This run uses the ASAP7 PDK with modified .lib files. The gates' delay, capacitance and power values were changed, so the results differ from those of the original ASAP7. The other PDK files (.lef, .gds, wire RC) are unchanged.

==> config.mk <==
export PLATFORM = asap7
export DESIGN_NAME = irq_controller_flat
export DESIGN_NICKNAME = d
export VERILOG_FILES = /design/src/rtl/irq_pkg.sv /design/src/rtl/irq_controller_if.sv /design/src/rtl/irq_prio_enc.sv /design/src/rtl/irq_controller.sv /design/src/flat_wrapper.sv
export SDC_FILE = /design/constraint.sdc
export NUM_CORES = 1
export LEC_CHECK = 0
export ABC_AREA = 1
export BC_NLDM_LIB_FILES = /design/modified/asap7sc7p5t_AO_RVT_FF_nldm_211120.lib /design/modified/asap7sc7p5t_INVBUF_RVT_FF_nldm_220122.lib /design/modified/asap7sc7p5t_OA_RVT_FF_nldm_211120.lib /design/modified/asap7sc7p5t_SIMPLE_RVT_FF_nldm_211120.lib /design/modified/asap7sc7p5t_SEQ_RVT_FF_nldm_220123.lib
export BUFFER_PORTS_ARGS = -buffer_cell BUFx2_ASAP7_75t_R
export CORE_UTILIZATION = 49
export CORNER = BC
export CTS_CLUSTER_DIAMETER = 10
export DETAILED_ROUTE_END_ITERATION = 10
export GPL_TIMING_DRIVEN = 1
export PLACE_DENSITY_LB_ADDON = 0.05
export SLEW_MARGIN = 20
export SYNTH_ARGS = -nofsm -noshare
export SYNTH_HDL_FRONTEND = slang
export SYNTH_SLANG_ARGS = --single-unit
==> constraint.sdc <==
# times in ps, capacitances in fF
create_clock -name clk -period 170 [get_ports clk]
set_input_delay 17 -clock clk [delete_from_list [all_inputs] [get_ports clk]]
set_output_delay 17 -clock clk [all_outputs]
set_load 2 [all_outputs]
==> src/rtl/irq_pkg.sv <==
// Shared types and constants for the interrupt controller slice.
package irq_pkg;

    typedef enum logic [1:0] {
        IDLE    = 2'd0,
        ISSUE   = 2'd1,
        SERVICE = 2'd2
    } state_t;

    localparam logic [31:0] IRQ_VECTOR = 32'd240;

    // Cause index width for a given source count; never narrower than one bit.
    function automatic int cause_w(input int n);
        return (n <= 2) ? 1 : $clog2(n);
    endfunction

endpackage

==> src/rtl/irq_controller_if.sv <==
// Trap-side handshake between the interrupt controller and the CSR/trap stage.
interface irq_controller_if #(
    parameter int CAUSE_W = 2
);
    logic               stall;
    logic               mret;
    logic               interrupt;
    logic [CAUSE_W-1:0] irq_cause;
    logic [31:0]        vector;
    logic               in_service;

    // Controller side: requests traps, observes pipeline stall and handler return.
    modport master (
        input  stall, mret,
        output interrupt, irq_cause, vector, in_service
    );

    // CSR/trap stage side.
    modport slave (
        output stall, mret,
        input  interrupt, irq_cause, vector, in_service
    );
endinterface

==> src/rtl/irq_prio_enc.sv <==
// Lowest-index-wins priority encoder: index 0 has the highest priority.
module irq_prio_enc #(
    parameter int N = 4,
    parameter int W = 2
) (
    input  logic [N-1:0] req,
    output logic [W-1:0] idx,
    output logic         valid
);

    // Scan from the top down so the lowest set index is the last one written.
    always_comb begin
        idx   = '0;
        valid = 1'b0;
        for (int i = N - 1; i >= 0; i--) begin
            if (req[i]) begin
                idx   = W'(i);
                valid = 1'b1;
            end
        end
    end

endmodule

==> src/rtl/irq_controller.sv <==
// Interrupt initiator: edge-latches IRQ lines, picks one by fixed priority,
// issues a single-cycle trap request and waits for mret before the next one.
module irq_controller
    import irq_pkg::*;
#(
    parameter int          NUM_SRC = 4,
    parameter int          CAUSE_W = 2,
    parameter logic [31:0] VECTOR  = IRQ_VECTOR
) (
    input  logic                 clk,
    input  logic                 reset_n,
    input  logic [NUM_SRC-1:0]   irq_src,
    input  logic [NUM_SRC-1:0]   irq_en,
    input  logic                 mie,
    irq_controller_if.master     trap,
    output logic [NUM_SRC-1:0]   pending
);

    state_t               state_q, state_d;
    logic [NUM_SRC-1:0]   src_q;
    logic [NUM_SRC-1:0]   pend_set;
    logic [NUM_SRC-1:0]   pend_clr;
    logic [NUM_SRC-1:0]   eligible;
    logic [CAUSE_W-1:0]   cause_q, cause_d;
    logic [CAUSE_W-1:0]   win_idx;
    logic                 win_vld;
    logic                 dispatch;

    assign pend_set = irq_src & ~src_q;
    assign eligible = pending & irq_en;

    // The trap is taken on the first unstalled ISSUE cycle.
    assign dispatch = (state_q == ISSUE) && !trap.stall;
    assign pend_clr = dispatch ? (NUM_SRC'(1) << cause_q) : '0;

    irq_prio_enc #(
        .N (NUM_SRC),
        .W (CAUSE_W)
    ) u_prio (
        .req   (eligible),
        .idx   (win_idx),
        .valid (win_vld)
    );

    // Edge-detect history; cleared on reset so a line high at release counts as an edge.
    always_ff @(posedge clk or negedge reset_n) begin
        if (!reset_n) src_q <= '0;
        else          src_q <= irq_src;
    end

    // Pending events: a new edge on the same bit beats the dispatch clear.
    always_ff @(posedge clk or negedge reset_n) begin
        if (!reset_n) pending <= '0;
        else          pending <= (pending & ~pend_clr) | pend_set;
    end

    // State and latched cause registers.
    always_ff @(posedge clk or negedge reset_n) begin
        if (!reset_n) begin
            state_q <= IDLE;
            cause_q <= '0;
        end else begin
            state_q <= state_d;
            cause_q <= cause_d;
        end
    end

    // Next-state: arbitrate in IDLE, hold through stalls in ISSUE, wait for mret in SERVICE.
    always_comb begin
        state_d = state_q;
        cause_d = cause_q;
        case (state_q)
            IDLE: begin
                if (mie && win_vld) begin
                    state_d = ISSUE;
                    cause_d = win_idx;
                end
            end
            ISSUE: begin
                if (!trap.stall) state_d = SERVICE;
            end
            SERVICE: begin
                if (trap.mret) state_d = IDLE;
            end
            default: state_d = IDLE;
        endcase
    end

    assign trap.interrupt  = dispatch;
    assign trap.irq_cause  = cause_q;
    assign trap.vector     = VECTOR;
    assign trap.in_service = (state_q == SERVICE);

endmodule
==> src/flat_wrapper.sv <==
// flat-port wrapper written by rule: the top's interface ports become plain ports
module irq_controller_flat import irq_pkg::*;
#(
    parameter int          NUM_SRC = 4,
    parameter int          CAUSE_W = 2,
    parameter logic [31:0] VECTOR  = IRQ_VECTOR
)
  (clk, reset_n, irq_src, irq_en, mie, pending, trap_stall, trap_mret, trap_interrupt, trap_irq_cause, trap_vector, trap_in_service);
  irq_controller_if #(.CAUSE_W(CAUSE_W)) trap_i ();
  input  logic clk;
  input  logic reset_n;
  input  logic [NUM_SRC-1:0] irq_src;
  input  logic [NUM_SRC-1:0] irq_en;
  input  logic mie;
  output logic [NUM_SRC-1:0] pending;
  input wire logic [$bits(trap_i.stall)-1:0] trap_stall;
  input wire logic [$bits(trap_i.mret)-1:0] trap_mret;
  output wire logic [$bits(trap_i.interrupt)-1:0] trap_interrupt;
  output wire logic [$bits(trap_i.irq_cause)-1:0] trap_irq_cause;
  output wire logic [$bits(trap_i.vector)-1:0] trap_vector;
  output wire logic [$bits(trap_i.in_service)-1:0] trap_in_service;
  assign trap_i.stall = trap_stall;
  assign trap_i.mret = trap_mret;
  assign trap_interrupt = trap_i.interrupt;
  assign trap_irq_cause = trap_i.irq_cause;
  assign trap_vector = trap_i.vector;
  assign trap_in_service = trap_i.in_service;
  irq_controller #(.NUM_SRC(NUM_SRC), .CAUSE_W(CAUSE_W), .VECTOR(VECTOR)) u_core (.clk(clk), .reset_n(reset_n), .irq_src(irq_src), .irq_en(irq_en), .mie(mie), .trap(trap_i), .pending(pending));
endmodule
==> asap7_excerpts/config.mk <==
# Excerpt of asap7/config.mk
# The design's config.mk overrides what is set with ?=.
export DONT_USE_CELLS          = *x1p*_ASAP7* *xp*_ASAP7*
export DONT_USE_CELLS          += SDF* ICG*
export IO_PLACER_H             ?= M4
export IO_PLACER_V             ?= M5
export PLACE_DENSITY ?= 0.60
export MIN_ROUTING_LAYER       ?= M2
export MIN_CLK_ROUTING_LAYER   ?= M4
export MAX_ROUTING_LAYER       ?= M7
==> asap7_excerpts/tech.lef <==
# Excerpt of asap7/lef/asap7_tech_1x_201209.lef
LAYER M2
  TYPE ROUTING ;
  DIRECTION HORIZONTAL ;
  WIDTH 0.018 ;
  PITCH 0.045 0.036 ;
END M2
LAYER M3
  TYPE ROUTING ;
  DIRECTION VERTICAL ;
  PITCH 0.036 ;
  WIDTH 0.018 ;
END M3
LAYER M4
  TYPE ROUTING ;
  DIRECTION HORIZONTAL ;
  PITCH 0.048 ;
  WIDTH 0.024 ;
END M4
LAYER M5
  TYPE ROUTING ;
  DIRECTION VERTICAL ;
  PITCH 0.048 ;
  WIDTH 0.024 ;
END M5
LAYER M6
  TYPE ROUTING ;
  DIRECTION HORIZONTAL ;
  PITCH 0.064 ;
  WIDTH 0.032 ;
END M6
LAYER M7
  TYPE ROUTING ;
  DIRECTION VERTICAL ;
  PITCH 0.064 ;
  WIDTH 0.032 ;
  TYPE ROUTING ;
  DIRECTION VERTICAL ;
END M7
# Excerpt of asap7/lef/asap7sc7p5t_28_R_1x_220121a.lef
SITE asap7sc7p5t
  CLASS CORE ;
  SIZE 0.054 BY 0.270 ;
END asap7sc7p5t
==> asap7_excerpts/setRC.tcl <==
# Excerpt of asap7/setRC.tcl
# Resistance in kohm and capacitance in fF, per um of wire. Final timing uses extracted values instead.
set_layer_rc -layer M2 -resistance 4.62311E-02 -capacitance 1.84542E-01
set_layer_rc -layer M3 -resistance 3.63251E-02 -capacitance 1.53955E-01
set_layer_rc -layer M4 -resistance 2.03083E-02 -capacitance 1.89434E-01
set_layer_rc -layer M5 -resistance 1.93005E-02 -capacitance 1.71593E-01
set_layer_rc -layer M6 -resistance 1.18619E-02 -capacitance 1.76146E-01
set_layer_rc -layer M7 -resistance 1.25311E-02 -capacitance 1.47030E-01
set_wire_rc -signal -resistance 3.23151E-02 -capacitance 1.73323E-01
set_wire_rc -clock -resistance 5.13971E-02 -capacitance 1.44549E-01
==> asap7_excerpts/modified/cells.lib <==
/* Modified .lib (not the original ASAP7 values) */
/* Excerpt of the modified library that the flow read. It holds, for a selection of cell families,
   the type with the most instances after synthesis (run 1). It also covers part of the worst setup
   path after synthesis (run 1). Delay tables are given for some arcs of that path, cut to the rows
   and columns near its slews and loads. Where several tables fit an arc's edges, the slowest sets
   its delay; tables that set no delay on this path are left out. The other tables are samples, cut
   to their first index points. Units and nominal conditions, the same in each file, are given once.
   Other cells, attributes and tables are omitted. */
/* /design/modified/asap7sc7p5t_AO_RVT_FF_nldm_211120.lib (modified) */
library (asap7sc7p5t_AO_RVT_FF_nldm_211120) {
  delay_model : table_lookup;
  capacitive_load_unit (1,ff);
  leakage_power_unit : "1pW";
  time_unit : "1ps";
  voltage_unit : "1V";
  nom_voltage : 0.77;
  lu_table_template (delay_template_7x7_x1) {
    variable_1 : input_net_transition;
    variable_2 : total_output_net_capacitance;
  }
  power_lut_template (power_template_7x7_x1) {
    variable_1 : input_transition_time;
    variable_2 : total_output_net_capacitance;
  }
  cell (AOI21x1_ASAP7_75t_R) {
    area : 0.11664;
    leakage_power () {
      value : 84.8322;
    }
    pin (Y) {
      direction : output;
      function : "(!A1 * !B) + (!A2 * !B)";
      max_capacitance : 23.04;
      timing () {
        related_pin : "B";
        timing_sense : negative_unate;
        timing_type : combinational;
        when : "(A1 * !A2)";
        cell_fall (delay_template_7x7_x1) {
          index_1 ("5, 10, 20");
          index_2 ("2.88, 5.76, 11.52");
          values ( \
            "6.75094, 10.4705, 17.7925", \
            "7.87692, 11.6584, 18.9925", \
            "9.97625, 13.9291, 21.2902" \
          );
        }
      }
      internal_power () {
        related_pin : "B";
        when : "(!A1 * !A2)";
        rise_power (power_template_7x7_x1) {
          index_1 ("5, 10");
          index_2 ("0.36, 0.72, 1.44");
          values ( \
            "0.237104, 0.240595, 0.244223", \
            "0.233114, 0.235051, 0.238467" \
          );
        }
      }
    }
    pin (A1) {
      direction : input;
      capacitance : 1.09102;
    }
    pin (A2) {
      direction : input;
      capacitance : 0.958998;
    }
    pin (B) {
      direction : input;
      capacitance : 1.09263;
    }
  }
}
/* /design/modified/asap7sc7p5t_INVBUF_RVT_FF_nldm_220122.lib (modified) */
library (asap7sc7p5t_INVBUF_RVT_FF_nldm_211120) {
  lu_table_template (delay_template_7x7_x1) {
    variable_1 : input_net_transition;
    variable_2 : total_output_net_capacitance;
  }
  power_lut_template (power_template_7x7_x1) {
    variable_1 : input_transition_time;
    variable_2 : total_output_net_capacitance;
  }
  cell (BUFx2_ASAP7_75t_R) {
    area : 0.0729;
    leakage_power () {
      value : 88.7182;
    }
    pin (Y) {
      direction : output;
      function : "A";
      max_capacitance : 92.16;
      timing () {
        related_pin : "A";
        timing_sense : positive_unate;
        timing_type : combinational;
        cell_rise (delay_template_7x7_x1) {
          index_1 ("5, 10");
          index_2 ("1.44, 2.88");
          values ( \
            "15.6563, 18.4779", \
            "17.5375, 20.3519" \
          );
        }
      }
      internal_power () {
        related_pin : "A";
        rise_power (power_template_7x7_x1) {
          index_1 ("5, 10");
          index_2 ("1.44, 2.88, 5.76");
          values ( \
            "0.130678, 0.136642, 0.142971", \
            "0.126767, 0.131959, 0.137985" \
          );
        }
      }
    }
    pin (A) {
      direction : input;
      capacitance : 0.496256;
    }
  }
  cell (INVx1_ASAP7_75t_R) {
    area : 0.04374;
    leakage_power () {
      value : 21.8529;
    }
    pin (Y) {
      direction : output;
      function : "!A";
      max_capacitance : 46.08;
    }
    pin (A) {
      direction : input;
      capacitance : 0.663205;
    }
  }
  cell (INVx2_ASAP7_75t_R) {
    area : 0.05832;
    pin (Y) {
      direction : output;
      function : "!A";
      max_capacitance : 92.16;
      timing () {
        related_pin : "A";
        timing_sense : negative_unate;
        timing_type : combinational;
        cell_rise (delay_template_7x7_x1) {
          index_1 ("10, 20, 40");
          index_2 ("1.44, 2.88");
          values ( \
            "4.89641, 6.65283", \
            "6.44198, 8.78506", \
            "8.56284, 11.6619" \
          );
        }
      }
    }
    pin (A) {
      direction : input;
      capacitance : 1.28084;
    }
  }
  cell (INVx3_ASAP7_75t_R) {
    area : 0.0729;
    pin (Y) {
      direction : output;
      function : "!A";
      max_capacitance : 92.16;
      timing () {
        related_pin : "A";
        timing_sense : negative_unate;
        timing_type : combinational;
        cell_rise (delay_template_7x7_x1) {
          index_1 ("10, 20, 40");
          index_2 ("2.88, 5.76, 11.52");
          values ( \
            "5.65025, 7.76361, 11.8193", \
            "7.38716, 10.1594, 14.4596", \
            "9.87558, 13.6061, 19.2538" \
          );
        }
      }
    }
    pin (A) {
      direction : input;
      capacitance : 1.90067;
    }
  }
}
/* /design/modified/asap7sc7p5t_SIMPLE_RVT_FF_nldm_211120.lib (modified) */
library (asap7sc7p5t_SIMPLE_RVT_FF_nldm_250407) {
  lu_table_template (delay_template_7x7) {
    variable_1 : input_net_transition;
    variable_2 : total_output_net_capacitance;
  }
  cell (AND2x2_ASAP7_75t_R) {
    area : 0.08748;
    cell_leakage_power : 123.376;
    leakage_power () {
      value : 123.376;
    }
    pin (Y) {
      direction : output;
      function : "(A * B)";
      max_capacitance : 92.16;
      timing () {
        related_pin : "A";
        timing_sense : positive_unate;
        timing_type : combinational;
        cell_rise (delay_template_7x7) {
          index_1 ("5, 10");
          index_2 ("1.44, 2.88");
          values ( \
            "13.487, 15.7964", \
            "14.3872, 16.6944" \
          );
        }
      }
    }
    pin (A) {
      direction : input;
      capacitance : 0.571182;
    }
    pin (B) {
      direction : input;
      capacitance : 0.582781;
    }
  }
  cell (NAND2x2_ASAP7_75t_R) {
    area : 0.1458;
    cell_leakage_power : 127.061;
    leakage_power () {
      value : 127.061;
    }
    pin (Y) {
      direction : output;
      function : "(!A) + (!B)";
      max_capacitance : 92.16;
      timing () {
        related_pin : "A";
        timing_sense : negative_unate;
        timing_type : combinational;
        cell_rise (delay_template_7x7) {
          index_1 ("5, 10");
          index_2 ("1.44, 2.88");
          values ( \
            "9.24268, 11.6638", \
            "11.2183, 13.6542" \
          );
        }
      }
    }
    pin (A) {
      direction : input;
      capacitance : 1.72125;
    }
    pin (B) {
      direction : input;
      capacitance : 1.82184;
    }
  }
  cell (NOR2x1_ASAP7_75t_R) {
    area : 0.08748;
    cell_leakage_power : 30.7348;
    leakage_power () {
      value : 30.7348;
    }
    pin (Y) {
      direction : output;
      function : "(!A * !B)";
      max_capacitance : 46.08;
    }
    pin (A) {
      direction : input;
      capacitance : 0.806186;
    }
    pin (B) {
      direction : input;
      capacitance : 0.817101;
    }
  }
  cell (NOR2x2_ASAP7_75t_R) {
    area : 0.1458;
    pin (Y) {
      direction : output;
      function : "(!A * !B)";
      max_capacitance : 92.16;
      timing () {
        related_pin : "B";
        timing_sense : negative_unate;
        timing_type : combinational;
        cell_rise (delay_template_7x7) {
          index_1 ("5, 10");
          index_2 ("1.44, 2.88");
          values ( \
            "4.87213, 6.45561", \
            "5.98428, 7.66361" \
          );
        }
        cell_fall (delay_template_7x7) {
          index_1 ("5, 10");
          index_2 ("1.44, 2.88, 5.76");
          values ( \
            "4.6945, 6.16641, 8.95408", \
            "5.76565, 7.34938, 10.1694" \
          );
        }
      }
    }
    pin (A) {
      direction : input;
      capacitance : 1.56015;
    }
    pin (B) {
      direction : input;
      capacitance : 1.64767;
    }
  }
  cell (TIEHIx1_ASAP7_75t_R) {
    area : 0.04374;
    cell_leakage_power : 1.1416;
    leakage_power () {
      value : 1.1416;
    }
    pin (H) {
      direction : output;
      function : "1";
    }
  }
}
/* /design/modified/asap7sc7p5t_SEQ_RVT_FF_nldm_220123.lib (modified) */
library (asap7sc7p5t_SEQ_RVT_FF_nldm_220123) {
  lu_table_template (delay_template_7x7) {
    variable_1 : input_net_transition;
    variable_2 : total_output_net_capacitance;
  }
  power_lut_template (passive_power_template_7x1) {
    variable_1 : input_transition_time;
  }
  cell (DFFASRHQNx1_ASAP7_75t_R) {
    area : 0.37908;
    leakage_power () {
      value : 181.137;
    }
    pin (QN) {
      direction : output;
      function : "IQN";
      max_capacitance : 46.08;
      timing () {
        related_pin : "CLK";
        timing_sense : non_unate;
        timing_type : rising_edge;
        cell_fall (delay_template_7x7) {
          index_1 ("5, 10, 20");
          index_2 ("2.88, 5.76");
          values ( \
            "43.0161, 51.8787", \
            "44.4309, 53.2909", \
            "47.0112, 55.8716" \
          );
        }
      }
    }
    pin (CLK) {
      direction : input;
      capacitance : 0.503152;
      internal_power () {
        when : "(!D * !RESETN * !SETN * !QN)";
        rise_power (passive_power_template_7x1) {
          index_1 ("5, 10, 20");
          values ( \
            "0.26091, 0.257135, 0.253478" \
          );
        }
      }
    }
    pin (D) {
      direction : input;
      capacitance : 0.623429;
    }
    pin (RESETN) {
      direction : input;
      capacitance : 0.802909;
    }
    pin (SETN) {
      direction : input;
      capacitance : 1.16446;
    }
    ff (IQN,IQNN) {
      clear : "!SETN";
      clocked_on : "CLK";
      next_state : "!D";
      preset : "!RESETN";
    }
  }
}
Results with the modified .lib:
; ---- Word level (Yosys, flattened, before mapping)
; Index checks and enable logic that the tools add are counted.
[word_totals]
register_bits = 12
elab_cells = 35
input_bits = 13
out_inout_bits = 40
[op_classes]
mux = 13
n_eq_ne = 5
bitwise = 6
n_reduce_logical = 6
shift = 1
[ops]
columns = cell, count
row1 = $mux W2, 7
row2 = $and A4 B4 Y4, 3
row3 = $not A4 Y4, 2
row4 = $pmux W2 S3, 1
row5 = $mux W1, 4
row6 = $mux W4, 1
row7 = $ne A2 B2 Y1 const B, 2
row8 = $or A4 B4 Y4, 1
row9 = $shl A1 B2 Y4 const A, 1
row10 = $reduce_and A3 Y1, 1
row11 = $eq A2 B1 Y1 const B, 1
row12 = $eq A2 B2 Y1 const B, 1
row13 = $logic_and A1 B1 Y1, 2
row14 = $logic_not A2 Y1, 1
row15 = $ne A2 B1 Y1 const B, 1
row16 = $reduce_and A2 Y1, 1
row17 = $logic_not A1 Y1, 1

; ---- Longest topological paths before layout
; Gate-level depths: netlist (run 1).
[logic_depth]
word_depth = 8
depth_mapped = 7
depth_no_buf = 7

; ---- Modules after synthesis
; Synthesis (run 1) repeated with hierarchy kept, for this count alone.
[hier_totals]
cells_unflattened = 104
hier_area_um2 = 12.335
[modules_own_cells]
columns = module, n_inst, cells_per_inst, area_each_um2, seq_area_each_um2
row1 = irq_controller, 1, 96, 11.518, 4.549
row2 = irq_prio_enc, 1, 8, 0.816, 0.000

; ---- Least setup slack after synthesis (run 1)
; No wires, ideal clock.
[synth_timing]
path_kind = reg-to-reg
from = register u_core.state_q[0]
to = register u_core.cause_q[0], in the netlist u_core.trap.irq_cause[0]
setup_ps = 13.4
required_time_ps = 156.6
stages_incl_launch_ff = 8
synth_period_minus_slack_ps = 105.5
slack_ps = 64.5
arrival_ps = 92.1
n_path_buf = 0
path_cell_list = DFFASRHQNx1 > INVx3 > NOR3x2 > INVx2 > AOI21x1 > INVx2 > NOR2x2 > NOR2x2
[synth_between]
elab_chain_len = 2
[synth_lines]
columns = item, line
row1 = from (decl), irq_controller.sv:19  ; state_t state_q, state_d;
row2 = from (signal assigned), irq_controller.sv:63  ; state_q <= state_d;
row3 = $logic_not A2 Y1, irq_controller.sv:72  ; case (state_q)
row4 = $reduce_and A2 Y1 (no line), n/a
row5 = to (signal assigned), irq_controller.sv:64  ; cause_q <= cause_d;
row6 = to (decl), irq_controller.sv:24  ; logic [CAUSE_W-1:0] cause_q, cause_d;
; Every way passes these cells.
; A chain may end at the register's enable or synchronous reset.

; ---- Worst setup path after layout (run 1)
[layout_timing]
from = register u_core.state_q[1]
to = output port trap_interrupt
[layout_between]
elab_chain_len = 2
[layout_lines]
columns = item, line
row1 = $eq A2 B1 Y1, irq_controller.sv:33  ; assign dispatch = (state_q == ISSUE) && !trap.stall;
row2 = $logic_and A1 B1 Y1, irq_controller.sv:33
row3 = to (decl), flat_wrapper.sv:18  ; output wire logic [$bits(trap_i.interrupt)-1:0] trap_interrupt;
; Every way passes these cells.

; ---- Cells and area after synthesis (run 1), for the excerpt's cell types
[synth_cell_usage]
columns = cell_type, count, area_um2
row1 = BUFx2, 32, 2.333
row2 = DFFASRHQNx1, 12, 4.549
row3 = INVx1, 9, 0.394
row4 = INVx2, 6, 0.350
row5 = AOI21x1, 5, 0.583
row6 = NOR2x1, 5, 0.437
row7 = NAND2x2, 4, 0.583
row8 = AND2x2, 3, 0.262
row9 = INVx3, 3, 0.219
row10 = NOR2x2, 2, 0.292
row11 = TIEHIx1, 1, 0.044
row12 = types not in the excerpt (6), 14, 2.289
row13 = total, 96, 12.335

; ---- Slew, load and delay along the worst setup path after synthesis (run 1)
; No wires, ideal clock.
[synth_path_start]
path_kind = reg-to-reg
launch_clock_arrival_ps = 0.0
[synth_path_arcs]
columns = cell_type, pins, edge_in_out, input_transition_ps, fanout, output_load_fF, arc_delay_ps, t_out_ps
row1 = DFFASRHQNx1, CLK->QN, rise->fall, 0.0, 2, 3.85, 44.6, 44.6
row2 = INVx3, A->Y, fall->rise, 28.9, 3, 3.34, 9.0, 53.6
row3 = NOR3x2, C->Y, rise->fall, 10.9, 3, 3.33, 11.1, 64.7
row4 = INVx2, A->Y, fall->rise, 14.0, 1, 1.09, 5.0, 69.7
row5 = AOI21x1, B->Y, rise->fall, 5.6, 3, 2.91, 6.9, 76.6
row6 = INVx2, A->Y, fall->rise, 13.6, 1, 1.65, 5.7, 82.4
row7 = NOR2x2, B->Y, rise->fall, 6.7, 1, 1.64, 5.3, 87.6
row8 = NOR2x2, B->Y, fall->rise, 7.4, 1, 0.62, 4.5, 92.1
[synth_path_end]
arrival_ps = 92.1
required_time_ps = 156.6
slack_ps = 64.5

Results with the modified .lib:
==> key figures, run 1 <==
Outcome
  – Outcome: finished clean

CTS
  – Worst-path clk slew: 19 ps
  – CTS tree: built
  – # resized after CTS: 0
  – # H-tree levels: 1
  – Hold_buf cts: 15
  – Post-CTS Setup Inserts: 0
  – Inserted Clock Buffers: 3
  – Clock Latency Late Sink: 36 ps
  – Clock sinks: 12
  – Bufs on Longest Clock Path: 2
  – Root Driver: BUFx2

STA
  – Worst hold slack: 3.829 ps
  – Slew @ Worst Pin: 45.05 ps
  – Final setup viols: 0
  – Setup TNS: 0 ps
  – RSZ-0062 raised after global routing: no
  – Final Cycle Share: 87.85%
  – Rel. slew slack: 85.92%
  – Fin. max-slew vios: 0
  – F_max: 6696 MHz
  – Clock skew: 2.045 ps
  – Final hold violations: 0
  – Crit path time final: 149.3 ps

Hold path
  – Hold crit path type: input pin to register
  – Hold path cells: 4
  – Critical hold path startpoint: trap_stall

Synth
  – Syn Inst Count: 96
  – Post-synth top area share: 36.88%
  – Post-synthesis sequential area ratio: 36.88%
  – #FFs+latches synth: 12
  – Post-Syn Area: 12.34 um^2
  – Syn avg cell area: 0.1285 um^2
  – Synth warn: 1
  – Cell taking the most area after synthesis: DFFASRHQNx1
  – Top cells by area, synth: DFFASRHQNx1, BUFx2, AO31x2
  – Synth unique cells: 17

Power
  – Switching Fraction: 49.95%
  – Share of power burned in registers: 34.1%
  – Clock Power Share: 12.6%
  – Gate power share: 53.2%
  – Internal: 220.8 uW
  – P_leak: 6.585 nW
  – Maximum vdd drop: 0.009272 V
  – Pwr Density: 27970 nW/um^2
  – Net Sw Power: 220.4 uW

Placed design
  – IO Port Bufs: 20
  – Routability-driven placement congestion ratio: 0.4843
  – DPL Wire Length: 183 um
  – Placed Area: 14.35 um^2
  – Cells after DPL: 162

Route
  – DRC errors left: 0
  – WL M2: 67 um
  – DR top layer: M5
  – Post-detailed-route wirelength per cell: 1.155 um
  – Initial DRC count: 3
  – Total Wirelength: 209 um
  – M3 wire len: 92 um
  – Vias: 776
  – DR pass1 iterations: 3
  – Vias/cell: 4.287
  – M4 WL: 23 um
  – Antenna-violating nets left: 0

Cells and area
  – Final cell count without fillers: 181
  – Synth-to-layout area growth: 27.89%
  – Final core utilization: 65.34%
  – Commonest non-fill, non-tap cell in the layout: BUFx2
  – Fin area: 15.78 um^2
  – Share of layout cells above drive strength 1: 43.45%
  – Most frequent cells in the layout: BUFx2, TIELOx1, TIEHIx1, DFFASRHQNx1, INVx1
  – Fin nets: 159
  – Number of diodes: 0

Floorplan
  – Initial core utilization: 51.09%
  – Die width: 7.017 um
  – IO Pins: 53
  – Die area: 49.24 um^2
  – Chip Height: 7.017 um
  – Core ar.: 24.14 um^2
  – Placement Rows: 18

Global routing
  – Total track usage: 5.721%
  – Largest net degree at the start of global routing: 13
  – Gr ovfl total: 0
  – First-pass GRT wire length: 363 um
  – Number of global-route vias before repair: 881

Worst setup path
  – Setup CP Type: register to primary output
  – Delay of the slowest critical-path stage: 49 ps
  – Critical Path RT: 153 ps
  – Crit path max fanout: 6
  – FF-to-FF setup slack: 53 ps
  – R2r worst-path depth: 6
  – Slowest cell on crit path: DFFASRHQNx1
  – Setup crit end kind: primary output
  – CP Launch Type: register
  – Reg-to-reg startpoint: u_core.pending[1]$_DFF_PN0_
  – Ordered cell list for the critical path: INVx3 -> NOR3x2 -> BUFx2
  – Crit path launch: u_core.state_q[1]$_DFFE_PN0P_
  – Critical Path AT: 132 ps

Run
  – Max-cap violations: 0
==> kinds of logic after synthesis <==
family / share of synthesized area, %
DFF: 36.88
other: 0.7092
AOI/OAI and AO/OA: 14.66
and+or+nand+nor: 21.04
buffers and inverters: 26.71
==> per-stage QoR <==
stage / power [mW] / worst slack, ps
global placement: 0.3775 / 60.47
CTS: 0.4456 / 19.39
finish: 0.4412 / 20.66
global route: 0.4647 / 13.35
floorplan: 0.3448 / 64.52
detailed placement: 0.3803 / 58.43
==> cell type report <==
cell class	count	area, um^2
multi-input combinational	32	4.403
clock buffer	4	0.3353
sequential	12	4.549
tie	44	1.925
inverter	18	0.9623
fill	159	8.369
tap	36	1.050
timing repair buffer	35	2.552
==> critical path, delay by kind of cell (launching register included) <==
| family | cells | cell delay, ps |
|---|---|---|
| DFF | 1 | 49 |
| and+or+nand+nor | 1 | 12 |
| buffers and inverters | 2 | 34 |
==> cells in the mapped netlist <==
| library cell | count |
|---|---|
| NAND2x2 | 4 |
| DFFASRHQNx1 | 12 |
| INVx3 | 3 |
| NOR2x2 | 2 |
| AND3x1 | 1 |
| AOI22x1 | 2 |
| AND2x2 | 3 |
| TIELOx1 | 1 |
| INVx2 | 6 |
| BUFx2 | 32 |
| AO31x2 | 4 |
| NOR3x2 | 2 |
| INVx1 | 9 |
| NAND2x1 | 4 |
| AOI21x1 | 5 |
| NOR2x1 | 5 |
| TIEHIx1 | 1 |
==> power by group through the flow <==
stage	clock, mW	combinational (mW)	sequential, mW
6_report	0.0558	0.235	0.151
5_1_grt	0.0608	0.251	0.153
4_1_cts	0.0571	0.237	0.151
3_5_place_dp	0	0.227	0.154
3_3_place_gp	0	0.225	0.153
2_1_floorplan	0	0.195	0.150
==> worst paths after layout <==
check	end
worst max-delay path	trap_interrupt
worst min register to register	u_core.pending[1]$_DFF_PN0_
worst max register to register	u_core.trap.irq_cause[1]$_DFFE_PN0P_
min in group asynchronous	u_core.trap.irq_cause[0]$_DFFE_PN0P_
worst min-delay path	u_core.state_q[1]$_DFFE_PN0P_
max in group asynchronous	u_core.pending[0]$_DFF_PN0_
==> state kept, by name, indices dropped and copies added, names as in the netlist <==
name,cells
u_core.pending,4
u_core.src_q,4
u_core.state_q,2
u_core.trap.irq_cause,2
==> per-layer routing <==
metal,vias up,GRT usage (%)
M1,307,-
M2,382,10.70
M3,58,10.34
M4,29,2.612
M5,0,4.996
M6,0,0
M7,-,0
Note: power is estimated with default switching activity, not from simulation.
==> run 2: changes to the inputs <==
--- a/config.mk
+++ b/config.mk
@@ -17,4 +17,6 @@
 export SLEW_MARGIN = 20
 export SYNTH_ARGS = -nofsm -noshare
 export SYNTH_HDL_FRONTEND = slang
+export SYNTH_HIERARCHICAL = 1
+export SYNTH_MINIMUM_KEEP_SIZE = 0
 export SYNTH_SLANG_ARGS = --single-unit
Results with the modified .lib:
==> run 2 against run 1 <==
- maximum frequency about the same
- die area unchanged
- total power down 1.8%
- clock-buffer cell count unchanged
- synthesized cell count up 8.3%
- cell area down 2.3%
- clock skew up 0.97 ps
- utilization down 1.5 points
- cell count up 1.7%
- hold slack worse by 3.5 ps
- global-route usage down 0.52 points
- wire length down 7.7%
==> key figures, run 2 <==
CTS
  – Hold_buf cts: 10
  – Inserted Clock Buffers: 3
  – # resized after CTS: 0
  – Worst-path clk slew: 21 ps
  – Clock sinks: 12
  – CTS tree: built
  – # H-tree levels: 1
  – Clock Latency Late Sink: 37 ps
  – Root Driver: BUFx2
  – Bufs on Longest Clock Path: 2
  – Post-CTS Setup Inserts: 0

Floorplan
  – IO Pins: 53
  – Placement Rows: 18
  – Chip Height: 7.017 um
  – Die width: 7.017 um
  – Core ar.: 24.14 um^2
  – Initial core utilization: 51.09%
  – Die area: 49.24 um^2

Route
  – DRC errors left: 0
  – Antenna-violating nets left: 0
  – Vias/cell: 4.196
  – Total Wirelength: 193 um
  – Vias: 772
  – DR pass1 iterations: 3
  – Initial DRC count: 4
  – Post-detailed-route wirelength per cell: 1.049 um

STA
  – Final WS setup: 20.73 ps
  – Final Cycle Share: 87.80%
  – Final hold violations: 0
  – Fin. max-slew vios: 0
  – Setup TNS: 0 ps
  – RSZ-0062 raised after global routing: no
  – F_max: 6699 MHz
  – Crit path time final: 149.3 ps
  – Worst hold slack: 0.2803 ps
  – Slew @ Worst Pin: 46.22 ps
  – Rel. slew slack: 85.56%
  – Clock skew: 3.011 ps
  – Final setup viols: 0

Outcome
  – Outcome: finished clean

Global routing
  – Gr ovfl total: 0
  – M2 usage: 10.75%
  – M3 Usage GRT: 8.285%
  – Largest net degree at the start of global routing: 13
  – GR peak layer: M2
  – Global routing usage on M4: 3.791%
  – Total track usage: 5.204%
  – First-pass GRT wire length: 332 um
  – Number of global-route vias before repair: 852

Synth
  – Syn Inst Count: 104
  – Top cells by area, synth: DFFASRHQNx1, BUFx2, AOI21x1
  – Cell taking the most area after synthesis: DFFASRHQNx1
  – Post-Syn Area: 12.34 um^2
  – Synth unique cells: 17
  – Count leader, synth: BUFx2
  – Synth warn: 34
  – Async SR Flop Fraction: 100.0%
  – Synth top cells by count: BUFx2, NOR2x1, DFFASRHQNx1
  – Syn avg cell area: 0.1186 um^2
  – Post-synth top area share: 36.88%
  – Top FF cell, synth: DFFASRHQNx1
  – Post-synthesis sequential area ratio: 36.88%
  – #FFs+latches synth: 12

Worst setup path
  – Critical Path AT: 132 ps
  – Setup crit end kind: primary output
  – Critical Path RT: 153 ps
  – CP Launch Type: register
  – Crit path max fanout: 6
  – Setup CP Type: register to primary output

Power
  – Clock Power Share: 13.1%
  – Pwr Density: 28100 nW/um^2
  – Share of power burned in registers: 33.7%
  – Maximum vdd drop: 0.01065 V
  – Internal: 214.2 uW
  – Gate power share: 53.2%
  – Net Sw Power: 218.8 uW
  – Switching Fraction: 50.53%
  – P_leak: 7.063 nW

Placed design
  – Place WS: 41.01 ps
  – DPL Wire Length: 174 um
  – Routability-driven placement congestion ratio: 0.4851
  – IO Port Bufs: 20

Cells and area
  – Most frequent cells in the layout: BUFx2, TIELOx1, TIEHIx1, NOR2x1, DFFASRHQNx1
  – Share of layout cells above drive strength 1: 37.84%
  – Commonest non-fill, non-tap cell in the layout: BUFx2
  – Synth-to-layout area growth: 24.94%
  – Largest regs: u_core/pending: 4 flops, u_core/src_q: 4 flops
  – Fin nets: 162
  – Number of diodes: 0

Run
  – Max-cap violations: 0

Hold path
  – Hold crit path type: input pin to asynchronous set/reset pin
run 2: cell count changes in the layout (fill, tap and decap cells not counted), moves of 2 or more:
cell     before  now
AND2x2        3    5
NAND2x2       4    1
BUFx2        38   33
INVx3         3    1
AO31x2        4    0
AOI22x1       2    0
AND2x4        0    4
INVx2         6    8
NOR2x1        5   13
AOI21x1       5   10
NAND2x1       4    1
run 2: per-layer routing:
metal  wire length [um]  up-vias
M2                   68      365
M3                   76       62
M1                    -      314
M5                   20        0
M7                    0        -
M6                    0        0
M4                   27       31
run 2: stage by stage:
stage                     cells  util, %  instance area, um^2  power, mW
after floorplan             146        -                14.17     0.3428
after global placement      170    59.42                14.35     0.3760
after detailed placement    170    59.42                14.35     0.3785
after CTS                   184    63.83                15.41     0.4372
after global routing        184    63.83                15.41     0.4570
final                       184    63.83                15.41     0.4330
run 2: cell type report:
cell class / count / area, um^2
well taps: 36 / 1.050
repair buffers: 30 / 2.187
flip-flops and latches: 12 / 4.549
inverters: 19 / 0.9769
fillers: 154 / 8.733
clock buffers: 4 / 0.3353
tie cells: 44 / 1.925
multi-input cells: 39 / 4.389
run 2: cell families after synthesis:
logic type | share of synthesized area (%)
compound gates | 9.456
flops | 36.88
other cells | 0.7092
simple gates | 26.12
buf+inv | 26.83
run 2: path summary, 6_finish.rpt:
kind | end | from | depth (start not counted) | slack (ps)
setup / recovery | trap_interrupt | u_core/state_q[1]$_DFFE_PN0P_ | 3 | 21
hold / removal | u_core/src_q[1]$_DFF_PN0_ | reset_n | 2 | 0.3
setup reg to reg | u_core/state_q[0]$_DFFE_PN0P_ | u_core/pending[3]$_DFF_PN0_ | 8 | 40
hold reg to reg | u_core/pending[2]$_DFF_PN0_ | u_core/pending[2]$_DFF_PN0_ | 3 | 40
max in group asynchronous | u_core/pending[1]$_DFF_PN0_ | reset_n | 2 | 159
min in group clk | u_core/trap.irq_cause[1]$_DFFE_PN0P_ | mie | 4 | 4
run 2: power by group through the flow:
stage                     registers (mW)  clock network [mW]  logic, mW
final                              0.146              0.0569      0.230
after global routing               0.149              0.0610      0.247
after global placement             0.148                   0      0.228
after CTS                          0.146              0.0575      0.233
after detailed placement           0.149                   0      0.230
after floorplan                    0.146                   0      0.197
run 2: worst max-delay path, stage by stage, from the launching register on:
cell and delay, ps:
DFFASRHQNx1 49, INVx3 10, NOR3x2 12, BUFx2 24
